[src/rtl/task_launcher_pkg.sv]
// ----------------------------------------------------------------------------
// task_launcher_pkg
// Shared definitions for the task launcher and its per-attempt timer:
//   - state_e   : one-hot FSM state encoding (IDLE/LAUNCH/WAIT/DONE)
//   - ST_*      : response status codes returned on rsp_status
//   - STATUS_W  : width of the status field
// Optional feature macro used by importers: TASK_LAUNCHER_RETRY_EN.
// ----------------------------------------------------------------------------
package task_launcher_pkg;

    localparam int STATUS_W = 2;

    // One-hot state codes; any other value is treated as illegal.
    localparam logic [3:0] IDLE_CODE   = 4'h1;
    localparam logic [3:0] LAUNCH_CODE = 4'h2;
    localparam logic [3:0] WAIT_CODE   = 4'h4;
    localparam logic [3:0] DONE_CODE   = 4'h8;

    typedef enum logic [3:0] {
        IDLE   = IDLE_CODE,
        LAUNCH = LAUNCH_CODE,
        WAIT   = WAIT_CODE,
        DONE   = DONE_CODE
    } state_e;

    localparam logic [STATUS_W-1:0] ST_OK       = 2'b00;
    localparam logic [STATUS_W-1:0] ST_TIMEOUT  = 2'b01;
    localparam logic [STATUS_W-1:0] ST_OK_RETRY = 2'b10;

endpackage : task_launcher_pkg

[src/rtl/launch_timer.sv]
// ----------------------------------------------------------------------------
// launch_timer
// Per-attempt timeout counter for the task launcher.
//   clk, rst : clock and asynchronous active-high reset
//   clr      : synchronously clears the count (has priority over en)
//   en       : counts one elapsed WAIT cycle
//   expired  : high while the current cycle is the TIMEOUT-th counted cycle,
//              i.e. the attempt times out at the end of this cycle
// Parameter TIMEOUT (>= 2): cycles per attempt.
// ----------------------------------------------------------------------------
module launch_timer #(
    parameter int TIMEOUT = 1000
) (
    input  logic clk,
    input  logic rst,
    input  logic clr,
    input  logic en,
    output logic expired
);

    localparam int CW = $clog2(TIMEOUT);
    localparam logic [CW-1:0] LAST = CW'(TIMEOUT - 1);

    logic [CW-1:0] cnt_q;
    logic [CW-1:0] cnt_d;

    // The count equals the number of WAIT cycles already completed, so the
    // cycle in which it reads TIMEOUT-1 is the last one of the attempt.
    assign expired = (cnt_q == LAST);

    // Next count: clear, advance while enabled, hold once the limit is reached.
    always_comb begin
        cnt_d = cnt_q;
        if (clr) begin
            cnt_d = {CW{1'b0}};
        end else if (en && !expired) begin
            cnt_d = cnt_q + CW'(1);
        end else begin
            cnt_d = cnt_q;
        end
    end

    // Count register.
    always_ff @(posedge clk or posedge rst) begin
        if (rst) begin
            cnt_q <= {CW{1'b0}};
        end else begin
            cnt_q <= cnt_d;
        end
    end

endmodule : launch_timer

[src/rtl/task_launcher.sv]
// ----------------------------------------------------------------------------
// task_launcher
// Initiator side of the start/done worker handshake. Accepts a command over
// valid/ready, pulses work_begin for one cycle with the command argument,
// waits for work_end or a timeout and returns a status/cycle-count response.
//   cmd_valid/cmd_ready/cmd_arg : command channel (ready is a decode of IDLE)
//   work_begin/work_arg         : one-cycle start pulse and held argument
//   work_end                    : one-cycle completion pulse, honoured in WAIT
//   rsp_valid/rsp_ready         : response channel
//   rsp_status                  : 00 OK, 01 TIMEOUT, 10 OK_AFTER_RETRY
//   rsp_cycles                  : saturating count of WAIT cycles over attempts
//   busy                        : launcher is not IDLE
// Optional feature: define TASK_LAUNCHER_RETRY_EN to relaunch the same job up
// to MAX_RETRY extra times after a timeout.
// ----------------------------------------------------------------------------
module task_launcher
    import task_launcher_pkg::*;
#(
    parameter int ARG_W     = 8,
    parameter int TIMEOUT   = 1000,
    parameter int CNT_W     = 16,
    parameter int MAX_RETRY = 2
) (
    input  logic                clk,
    input  logic                rst,
    input  logic                cmd_valid,
    output logic                cmd_ready,
    input  logic [ARG_W-1:0]    cmd_arg,
    output logic                work_begin,
    output logic [ARG_W-1:0]    work_arg,
    input  logic                work_end,
    output logic                rsp_valid,
    input  logic                rsp_ready,
    output logic [STATUS_W-1:0] rsp_status,
    output logic [CNT_W-1:0]    rsp_cycles,
    output logic                busy
);

    // Parameter sanity: an attempt needs at least two WAIT cycles.
    if (TIMEOUT < 2 || MAX_RETRY < 0) begin : g_param_check
        $error("task_launcher: TIMEOUT must be >= 2 and MAX_RETRY >= 0");
    end

    state_e                state_q, state_d;
    logic                  work_begin_q, work_begin_d;
    logic [ARG_W-1:0]      work_arg_q, work_arg_d;
    logic                  rsp_valid_q, rsp_valid_d;
    logic [STATUS_W-1:0]   rsp_status_q, rsp_status_d;
    logic [CNT_W-1:0]      rsp_cycles_q, rsp_cycles_d;

`ifdef TASK_LAUNCHER_RETRY_EN
    localparam int RETRY_W = (MAX_RETRY < 1) ? 1 : $clog2(MAX_RETRY + 1);
    localparam logic [RETRY_W-1:0] RETRY_LIMIT = RETRY_W'(MAX_RETRY);
    logic [RETRY_W-1:0]    retry_q, retry_d;
`endif

    logic timer_clr;
    logic timer_en;
    logic timer_expired;

    // The timer only runs in WAIT; every other state (including a relaunch)
    // starts the next attempt from zero.
    assign timer_en  = (state_q == WAIT);
    assign timer_clr = (state_q != WAIT);

    launch_timer #(
        .TIMEOUT (TIMEOUT)
    ) u_timer (
        .clk     (clk),
        .rst     (rst),
        .clr     (timer_clr),
        .en      (timer_en),
        .expired (timer_expired)
    );

    assign cmd_ready  = (state_q == IDLE);
    assign busy       = (state_q != IDLE);
    assign work_begin = work_begin_q;
    assign work_arg   = work_arg_q;
    assign rsp_valid  = rsp_valid_q;
    assign rsp_status = rsp_status_q;
    assign rsp_cycles = rsp_cycles_q;

    // Next-state and next-output logic. Outputs are computed for the state
    // being entered so that they are registered alongside the state.
    always_comb begin
        state_d      = state_q;
        work_begin_d = 1'b0;
        work_arg_d   = work_arg_q;
        rsp_valid_d  = rsp_valid_q;
        rsp_status_d = rsp_status_q;
        rsp_cycles_d = rsp_cycles_q;
`ifdef TASK_LAUNCHER_RETRY_EN
        retry_d      = retry_q;
`endif
        case (state_q)
            IDLE: begin
                rsp_valid_d = 1'b0;
                if (cmd_valid) begin
                    state_d      = LAUNCH;
                    work_begin_d = 1'b1;
                    work_arg_d   = cmd_arg;
                    rsp_cycles_d = {CNT_W{1'b0}};
`ifdef TASK_LAUNCHER_RETRY_EN
                    retry_d      = {RETRY_W{1'b0}};
`endif
                end else begin
                    state_d = IDLE;
                end
            end
            LAUNCH: begin
                state_d = WAIT;
            end
            WAIT: begin
                // The current WAIT cycle is counted whatever its outcome.
                if (&rsp_cycles_q) begin
                    rsp_cycles_d = rsp_cycles_q;
                end else begin
                    rsp_cycles_d = rsp_cycles_q + CNT_W'(1);
                end
                // Completion takes precedence over a timeout in the same cycle.
                if (work_end) begin
                    state_d     = DONE;
                    rsp_valid_d = 1'b1;
`ifdef TASK_LAUNCHER_RETRY_EN
                    if (retry_q != {RETRY_W{1'b0}}) begin
                        rsp_status_d = ST_OK_RETRY;
                    end else begin
                        rsp_status_d = ST_OK;
                    end
`else
                    rsp_status_d = ST_OK;
`endif
                end else if (timer_expired) begin
`ifdef TASK_LAUNCHER_RETRY_EN
                    if (retry_q < RETRY_LIMIT) begin
                        state_d      = LAUNCH;
                        work_begin_d = 1'b1;
                        retry_d      = retry_q + RETRY_W'(1);
                    end else begin
                        state_d      = DONE;
                        rsp_valid_d  = 1'b1;
                        rsp_status_d = ST_TIMEOUT;
                    end
`else
                    state_d      = DONE;
                    rsp_valid_d  = 1'b1;
                    rsp_status_d = ST_TIMEOUT;
`endif
                end else begin
                    state_d = WAIT;
                end
            end
            DONE: begin
                if (rsp_ready) begin
                    state_d     = IDLE;
                    rsp_valid_d = 1'b0;
                end else begin
                    state_d = DONE;
                end
            end
            default: begin
                // Illegal encoding: recover to IDLE without issuing anything.
                state_d     = IDLE;
                rsp_valid_d = 1'b0;
            end
        endcase
    end

    // State and registered-output flops.
    always_ff @(posedge clk or posedge rst) begin
        if (rst) begin
            state_q      <= IDLE;
            work_begin_q <= 1'b0;
            work_arg_q   <= {ARG_W{1'b0}};
            rsp_valid_q  <= 1'b0;
            rsp_status_q <= ST_OK;
            rsp_cycles_q <= {CNT_W{1'b0}};
`ifdef TASK_LAUNCHER_RETRY_EN
            retry_q      <= {RETRY_W{1'b0}};
`endif
        end else begin
            state_q      <= state_d;
            work_begin_q <= work_begin_d;
            work_arg_q   <= work_arg_d;
            rsp_valid_q  <= rsp_valid_d;
            rsp_status_q <= rsp_status_d;
            rsp_cycles_q <= rsp_cycles_d;
`ifdef TASK_LAUNCHER_RETRY_EN
            retry_q      <= retry_d;
`endif
        end
    end

endmodule : task_launcher
[config.mk]
export PLATFORM = asap7
export DESIGN_NAME = task_launcher
export DESIGN_NICKNAME = d
export VERILOG_FILES = /design/src/rtl/task_launcher_pkg.sv /design/src/rtl/launch_timer.sv /design/src/rtl/task_launcher.sv
export SDC_FILE = /design/constraint.sdc
export NUM_CORES = 1
export LEC_CHECK = 0
export BUFFER_PORTS_ARGS = -buffer_cell BUFx3_ASAP7_75t_R
export CORE_ASPECT_RATIO = 1.5
export CORE_MARGIN = 1
export CORE_UTILIZATION = 36
export CORNER = BC
export CTS_CLUSTER_SIZE = 12
export DETAILED_ROUTE_END_ITERATION = 8
export HOLD_SLACK_MARGIN = 6.0
export MAX_ROUTING_LAYER = M5
export SYNTH_ARGS = -nofsm -noshare
export SYNTH_HDL_FRONTEND = slang
export SYNTH_HIERARCHICAL = 1
export SYNTH_MINIMUM_KEEP_SIZE = 0
export SYNTH_SLANG_ARGS = --single-unit
[constraint.sdc]
# times in ps, capacitances in fF
create_clock -name clk -period 300 [get_ports clk]
set_input_delay 15 -clock clk [delete_from_list [all_inputs] [get_ports clk]]
set_output_delay 15 -clock clk [all_outputs]
set_load 0.5 [all_outputs]
==> flow_summary.json, run 1 <==
{
  "status": "finished clean",
  "rows": 42,
  "p_total_uw": 520.1,
  "worstSkewPairLatency_ps": 42,
  "vias": 2318,
  "yosys.area_share.simple": 0.2392,
  "powerDensity_nw_per_um2": 12650,
  "layout_commonest_cell": "BUFx3",
  "cts.sinks": 40,
  "netlist_area_sq_um": 31.51,
  "leakage_uw": 0.01999,
  "cts_tree": "done",
  "clkPwrFrac": 0.213,
  "synth_fa_ha_area_frac": 0,
  "p_sw_uw": 185.2,
  "fmax_ghz": 4.475,
  "root_buffer": "BUFx4",
  "synth_seq_cells": 40,
  "clk_pin_slew_worst_paths_ps": 18,
  "seqPwrFrac": 0.383,
  "required_ps": 339,
  "yosysSeqAreaShare": 0.4813,
  "cp.arrival_ps": 262,
  "cts_repair_resize_count": 0,
  "postSynthCellCount": 223,
  "endpoint_kind": "register",
  "first_pass_iters": 3,
  "start_util": 0.3675,
  "wl_m4_um": 44,
  "portBuffers": 41,
  "cts_setup_buffers": 0,
  "io_pins": 43,
  "cts_max_path_buffers": 2,
  "rsz0062_at_grt": "false",
  "worstHoldPathType": "primary input to register",
  "clock_skew_ps": 2.150,
  "ys_async_sr_fraction": 1.000,
  "grt_overflow": 0,
  "final_cell_mix": "BUFx3, INVx1, DFFASRHQNx1, TIEHIx1, BUFx2",
  "fp.dieArea_sq_um": 129.7,
  "stdcell_count": 411,
  "relSlewSlack": 0.7794,
  "nNetsFinal": 340,
  "drtIter0Drc": 32,
  "p_comb_frac": 0.403,
  "totalWireLength_um": 618,
  "p_int_uw": 334.9,
  "dp_hpwl_um": 457.2,
  "fin_crit_sh": 0.7449,
  "regToRegSetupSlack_ps": 77,
  "hold_violations": 0,
  "place_inst": 384,
  "cp_max_fo": 4,
  "ys.flop_type": "DFFASRHQNx1",
  "synth_xor_area_frac": 0.03054,
  "period_needed_ps": 223.5,
  "wl_m2_um": 226,
  "ir_drop_v": 0.003269,
  "synth_comb_area_leader": "simple AND/OR/NAND/NOR gates",
  "n_antenna_cell": 0,
  "drt-wirelength-per-cell_um": 1.504,
  "htree_levels": 2,
  "ant_nets": 0,
  "ys_types": 34,
  "post-place-ws_ps": 79.50,
  "grt_pass1_wl_um": 983,
  "critPathLaunchType": "register",
  "area_delta_synth_final_pct": 30.54,
  "drive_above_1_share": 0.3639,
  "slew_viol_final": 0,
  "gp_congestion": 0.5429,
  "crit_type": "register to register",
  "coreArea_sq_um": 85.73,
  "hold_buffers": 14,
  "avgSynthCellArea_sq_um": 0.1413,
  "dieWidth_um": 9.638,
  "chipHeight_um": 13.46,
  "cts_buffers": 5,
  "dr_wl_m3_um": 322,
  "worstMarginPinSlew_ps": 70.59,
  "setup_viol": 0,
  "setup_tns_ps": 0,
  "grt_usage": 0.07802,
  "swShare": 0.3561,
  "drc": 0,
  "post_drt_via_cell_ratio": 5.640,
  "synth_compound_area_frac": 0.1689,
  "grt_max_degree": 31,
  "grt_pass1_vias": 2199,
  "cap_violations": 0,
  "finalWorstSetupSlack_ps": 76.52,
  "ys_warn_count": 33
}
[critical path, cell delays in order, from the launching register on]
cell and delay (ps):
DFFASRHQNx1 51, OR3x1 26, OR5x1 44, NOR2x1 18
NOR2x1 13, AND3x1 14, OA211x2 23, OR2x2 17
AO21x1 14
[stage by stage]
step	hold WS, ps	utilization	area, sq um
after floorplan	13.10	-	33.17
after global placement	28.61	0.4551	39.02
after detailed placement	28.90	0.4551	39.02
after CTS	6.175	0.4747	40.69
after global routing	6.186	0.4798	41.13
final	7.375	0.4798	41.13
[layout make-up]
cell class	instances	area, sq um
clock buffer	5	0.5103
tap	84	2.449
clock inverter	2	0.1458
multi-input combinational	132	13.82
sequential	40	15.16
tie	41	1.793
timing repair buffer	65	5.395
inverter	42	1.852
fill	471	44.60
[kinds of logic after synthesis]
| kind of cell | Yosys count |
|---|---|
| AOI/OAI and AO/OA | 47 |
| xor gates and xnor gates | 6 |
| buffers and inverters | 48 |
| DFF | 40 |
| other | 3 |
| and+or+nand+nor | 79 |
[cell usage after synthesis (4+ instances only)]
library cell | instances | area share
OAI21x1 | 6 | 0.022
OR2x2 | 11 | 0.031
DFFASRHQNx1 | 40 | 0.48
AND3x1 | 8 | 0.022
OR5x1 | 5 | 0.019
NAND2x1 | 6 | 0.017
OR3x1 | 13 | 0.036
OR4x1 | 6 | 0.019
OA21x2 | 13 | 0.042
XNOR2x2 | 6 | 0.031
NOR2x1 | 13 | 0.036
AND2x2 | 5 | 0.014
AO21x1 | 9 | 0.025
OA211x2 | 4 | 0.015
INVx1 | 41 | 0.057
AO22x1 | 4 | 0.017
[power by group through the flow]
stage,sequential (uW),clock (uW),combinational (uW)
floorplan,201,0,141
global placement,203,0,204
detailed placement,203,0,205
CTS,199,113,210
global route,201,119,220
finish,199,111,210
[routing by layer]
layer | GRT usage | share of wire | up-vias
M1 | - | - | 916
M2 | 0.1223 | 0.37 | 1268
M3 | 0.1264 | 0.52 | 108
M4 | 0.01857 | 0.071 | 26
M5 | 0.02392 | 0.040 | 0
M6 | - | 0 | 0
M7 | - | 0 | -
[worst paths after layout]
check / start / endpoint / depth (start not counted)
worst max-delay path: u_timer/cnt_q[5]$_DFFE_PP0P_ / rsp_valid$_DFFE_PP0P_ / 8
worst min-delay path: cmd_arg[5] / work_arg[5]$_DFFE_PP0P_ / 4
worst max register to register: u_timer/cnt_q[5]$_DFFE_PP0P_ / rsp_valid$_DFFE_PP0P_ / 8
worst min register to register: rsp_cycles[6]$_DFFE_PP0P_ / rsp_cycles[6]$_DFFE_PP0P_ / 1
max in group asynchronous: rst / state_q[0]$_DFF_PP1_ / 4
min in group asynchronous: rst / rsp_status[0]$_DFFE_PP0P_ / 4
[sequential cells by signal (all words and copies together) (netlist names)]
| name | flops |
|---|---|
| state_q | 3 |
| work_arg | 8 |
| rsp_status | 1 |
| u_timer/cnt_q | 10 |
| rsp_cycles | 16 |
| work_begin | 1 |
| rsp_valid | 1 |
Note: power is estimated with default switching activity, not from simulation.
==> run 2: changes to the inputs <==
- clock period: 300 -> 200 ps (I/O delays scaled with it)
==> flow_summary.json, run 2 (synthesis results as in run 1) <==
{
  "totalWireLength_um": 707,
  "grt_max_degree": 21,
  "setup_tns_ps": -0.3519,
  "slew_viol_final": 0,
  "endpoint_kind": "register",
  "dieWidth_um": 9.638,
  "wl_m2_um": 245,
  "grt_usage": 0.09058,
  "cap_violations": 0,
  "chipHeight_um": 13.46,
  "worstMarginPinSlew_ps": 71.90,
  "setup_viol": 1,
  "drc": 0,
  "vias": 2580,
  "ant_nets": 0,
  "dr_wl_m3_um": 390,
  "r2r_cells": 8,
  "ir_drop_v": 0.007178,
  "grt_pass1_wl_mm": 1.120,
  "dp_hpwl_um": 517.7,
  "hp-start": "work_end",
  "hold_violations": 0,
  "drtIter0Drc": 46,
  "finalWorstSetupSlack_ps": -0.3519,
  "violations": "setup timing",
  "final_cell_mix": "BUFx3, DFFASRHQNx1, TIEHIx1",
  "htree_levels": 2,
  "drive_above_1_share": 0.4486,
  "post-place-ws_ps": -10.33,
  "p_total_uw": 881.2,
  "wl_m4_um": 41,
  "grt_pass1_vias": 2466,
  "rsz0062_at_grt": "true",
  "period_needed_ps": 200.4,
  "status": "finished, violations left",
  "coreArea_sq_um": 85.73,
  "cp_max_fo": 3,
  "layout_commonest_cell": "BUFx3",
  "root_buffer": "BUFx4",
  "largest_reg_flops": 16,
  "first_pass_iters": 3,
  "r2r_end": "rsp_valid$_DFFE_PP0P_",
  "relSlewSlack": 0.7753,
  "critPathLaunchType": "register",
  "n_antenna_cell": 0,
  "fin_crit_sh": 1.002,
  "rr_startpoint": "u_timer/cnt_q[7]$_DFFE_PP0P_",
  "cp.arrival_ps": 239,
  "cts.sinks": 40,
  "rows": 42,
  "cts_tree": "done",
  "regToRegSetupSlack_ps": -0.4,
  "clock_skew_ps": 2.447,
  "start_util": 0.3675,
  "fill_cells": 490,
  "leakage_uw": 0.02661,
  "io_pins": 43,
  "min_to": "rsp_valid$_DFFE_PP0P_",
  "clk_pin_slew_worst_paths_ps": 18,
  "nNetsFinal": 382,
  "cts_max_path_buffers": 2,
  "cts_buffers": 5,
  "portBuffers": 41,
  "worstSkewPairLatency_ps": 42,
  "drt-wirelength-per-cell_um": 1.557,
  "post_drt_via_cell_ratio": 5.683,
  "fp.dieArea_sq_um": 129.7,
  "required_ps": 239,
  "worstHoldPathType": "primary input to register",
  "grt_overflow": 0,
  "holdWs_ps": 8.026,
  "gp_congestion": 0.5762,
  "powerDensity_nw_per_um2": 19420,
  "worstHoldPathCells": 5,
  "area_delta_synth_final_pct": 44.01,
  "crit_type": "register to register",
  "fmax_ghz": 4.991
}
-- run 2: cell types whose count changed in the layout (fill, tap and decap cells not counted), sizes merged --
cell and change:
INV -1, BUF +44
-- run 2: power breakdown --
part | leakage [uW] | internal [uW] | switching (uW)
combinational | 0.0217 | 215 | 173
clock | 0.000701 | 103 | 103
sequential | 0.00420 | 267 | 20.3
-- run 2: how the worst max path moves through the flow --
stage | cells past startpoint | slack [ps] | start | to
3_3_place_gp | 8 | -8 | u_timer/cnt_q[5]$_DFFE_PP0P_ | rsp_valid$_DFFE_PP0P_
6_report | 8 | -0.4 | u_timer/cnt_q[7]$_DFFE_PP0P_ | rsp_valid$_DFFE_PP0P_
2_1_floorplan | 9 | -19 | u_timer/cnt_q[5]$_DFFE_PP0P_ | rsp_valid$_DFFE_PP0P_
3_5_place_dp | 8 | -10 | u_timer/cnt_q[6]$_DFFE_PP0P_ | rsp_valid$_DFFE_PP0P_
4_1_cts | 8 | -0.09 | u_timer/cnt_q[5]$_DFFE_PP0P_ | rsp_valid$_DFFE_PP0P_
5_1_grt | 8 | -7 | u_timer/cnt_q[7]$_DFFE_PP0P_ | rsp_valid$_DFFE_PP0P_
-- run 2: critical path, cell delays in order (launching register included) --
cell         delay, ps
DFFASRHQNx1         44
OR3x1               25
OR5x1               32
NOR2x1              15
NOR2x1              13
AND3x1              15
OA211x2             22
OR2x2               17
AO21x1              14
-- run 2: stage by stage --
step / instances / instance area, sq um / util
2_1_floorplan: 261 / 33.30 / -
3_3_place_gp: 411 / 41.55 / 0.4847
3_5_place_dp: 411 / 41.55 / 0.4847
4_1_cts: 445 / 44.37 / 0.5175
5_1_grt: 454 / 45.37 / 0.5293
6_report: 454 / 45.37 / 0.5293
-- run 2: area by class of cell --
cell class / count / area [sq um] / share of cell area
Clock buffer: 7 / 0.8165 / 0.01799
Clock inverter: 1 / 0.07290 / 0.001607
Inverter: 42 / 1.954 / 0.04306
Multi-Input combinational cell: 132 / 13.85 / 0.3053
Sequential cell: 40 / 15.16 / 0.3342
Tap cell: 84 / 2.449 / 0.05398
Tie cell: 41 / 1.793 / 0.03952
Timing Repair Buffer: 107 / 9.273 / 0.2044
-- run 2: per-layer routing --
metal / GRT usage / share of wire / up-vias
M1: - / - / 1001
M2: 0.1352 / 0.35 / 1437
M3: 0.1557 / 0.55 / 105
M4: 0.01825 / 0.058 / 37
M5: 0.02618 / 0.042 / 0
M6: - / 0 / 0
M7: - / 0 / -
-- run 2: timing repair --
action                                 in CTS  in global routing
pin swaps                                   2                  4
setup buffers                               2                  9
hold buffers                               24                  0
setup endpoints to repair                   1                  8
endpoints found under the hold margin      32                  0
resized for setup                           0                  4
==> run 3: changes to the inputs <==
- CORE_MARGIN: 1 -> default
- GPL_TIMING_DRIVEN: default -> 0
- SETUP_SLACK_MARGIN: default -> 10.0
==> flow_summary.json, run 3 (synthesis results as in run 1) <==
{
  "clkPwrFrac": 0.228,
  "grt_usage": 0.08951,
  "gp_congestion": 0.5780,
  "totalWireLength_um": 707,
  "drt-wirelength-per-cell_um": 1.568,
  "cp_max_fo": 4,
  "grt_pass1_wl_mm": 1.118,
  "final_cell_mix": "BUFx3, DFFASRHQNx1, TIEHIx1",
  "nNetsFinal": 379,
  "rsz0062_at_grt": "true",
  "drtIter0Drc": 36,
  "holdWs_ps": 8.647,
  "p_int_uw": 614.0,
  "setup_tns_ps": -28.51,
  "area_delta_synth_final_pct": 45.35,
  "fp.dieArea_sq_um": 129.7,
  "rr_startpoint": "u_timer/cnt_q[7]$_DFFE_PP0P_",
  "post-place-ws_ps": -30.77,
  "grt_overflow": 0,
  "violations": "setup timing",
  "endpoint_kind": "register",
  "htree_levels": 2,
  "chipHeight_um": 13.46,
  "grt_pass1_vias": 2440,
  "fill_cells": 483,
  "seqPwrFrac": 0.312,
  "p_sw_uw": 310.4,
  "grt_max_degree": 31,
  "io_pins": 43,
  "layout_commonest_cell": "BUFx3",
  "finalWorstSetupSlack_ps": -13.48,
  "p_comb_frac": 0.461,
  "worstHoldPathType": "primary input to register",
  "n_antenna_cell": 0,
  "clk_pin_slew_worst_paths_ps": 18,
  "cp.arrival_ps": 252,
  "drive_above_1_share": 0.4659,
  "cts.sinks": 40,
  "drc": 0,
  "hold_violations": 0,
  "start_util": 0.3675,
  "period_needed_ps": 213.5,
  "swShare": 0.3358,
  "cts_max_path_buffers": 2,
  "first_pass_iters": 3,
  "fin_crit_sh": 1.067,
  "vias": 2550,
  "dp_hpwl_um": 460.6,
  "seq_area_sq_um": 15.16,
  "final_area_sq_um": 45.80,
  "post_drt_via_cell_ratio": 5.654,
  "slew_viol_final": 0,
  "powerDensity_nw_per_um2": 20180,
  "cts_buffers": 5,
  "root_buffer": "BUFx4",
  "dieWidth_um": 9.638,
  "clock_skew_ps": 2.397,
  "portBuffers": 41,
  "fmax_ghz": 4.684,
  "crit_type": "register to register",
  "coreArea_sq_um": 85.73,
  "rows": 42,
  "cap_violations": 0,
  "largest_reg_flops": 16,
  "place_area_sq_um": 39.34,
  "leakage_uw": 0.02651,
  "setup_viol": 4,
  "multi_input_area_sq_um": 14.38,
  "p_total_uw": 924.4,
  "critPathLaunchType": "register",
  "required_ps": 239,
  "relSlewSlack": 0.3961,
  "ir_drop_v": 0.008075,
  "worstMarginPinSlew_ps": 193.3,
  "startpoint": "u_timer/cnt_q[7]$_DFFE_PP0P_",
  "hp-start": "work_end",
  "ant_nets": 0,
  "cts_tree": "done",
  "worstSkewPairLatency_ps": 42,
  "status": "finished, violations left"
}
==> run 3: metal layers <==
| layer | wire length, um | vias to the layer above | global-route usage |
|---|---|---|---|
| M4 | 44 | 34 | 0.01988 |
| M2 | 254 | 1406 | 0.1425 |
| M6 | 0 | 0 | - |
| M3 | 384 | 115 | 0.1478 |
| M1 | - | 995 | - |
| M5 | 23 | 0 | 0.02295 |
| M7 | 0 | - | - |
==> run 3: worst paths after layout <==
kind,end,slack [ps],cells past startpoint
worst max-delay path,rsp_valid$_DFFE_PP0P_,-13,8
worst min-delay path,rsp_status[0]$_DFFE_PP0P_,9,5
min in group asynchronous,u_timer/cnt_q[1]$_DFFE_PP0P_,18,6
worst max register to register,rsp_valid$_DFFE_PP0P_,-13,8
worst min register to register,rsp_cycles[6]$_DFFE_PP0P_,43,1
max in group asynchronous,state_q[0]$_DFF_PP1_,96,4
==> run 3: layout make-up <==
cell class              instances  area share
plain buffers                   5     0.01242
clock buffers                   7     0.01878
clock inverters                 1    0.001592
inverters                      42     0.04362
multi-input cells             132      0.3139
flip-flops and latches         40      0.3311
well taps                      84     0.05349
tie cells                      41     0.03916
repair buffers                 99      0.1859
==> run 3: critical path, stage by stage, from the launching register on <==
cell and delay, ps:
DFFASRHQNx1 45, OR3x1 24, OR5x1 43, NOR2x1 18, NOR2x1 12, AND3x1 13, OA211x2 22, OR2x2 17
AO21x1 14
==> run 3: timing repair <==
item,in CTS,in global routing
gates cloned,0,1
pin swaps,11,17
gates resized for setup,9,14
hold buffers,24,0
setup endpoints to repair,23,31
setup buffers,19,14
hold endpoints to repair,24,0
==> run 3: per-stage QoR <==
step / cells / utilization
2_1_floorplan: 261 / -
4_1_cts: 436 / 0.5117
6_report: 451 / 0.5342
3_5_place_dp: 386 / 0.4588
3_3_place_gp: 386 / 0.4588
5_1_grt: 451 / 0.5342
==> run 3: power by group through the flow <==
stage	clock (uW)	combinational [uW]	sequential (uW)
floorplan	0	214	301
global placement	0	319	307
detailed placement	0	319	306
CTS	215	392	288
global route	223	447	290
finish	210	426	288
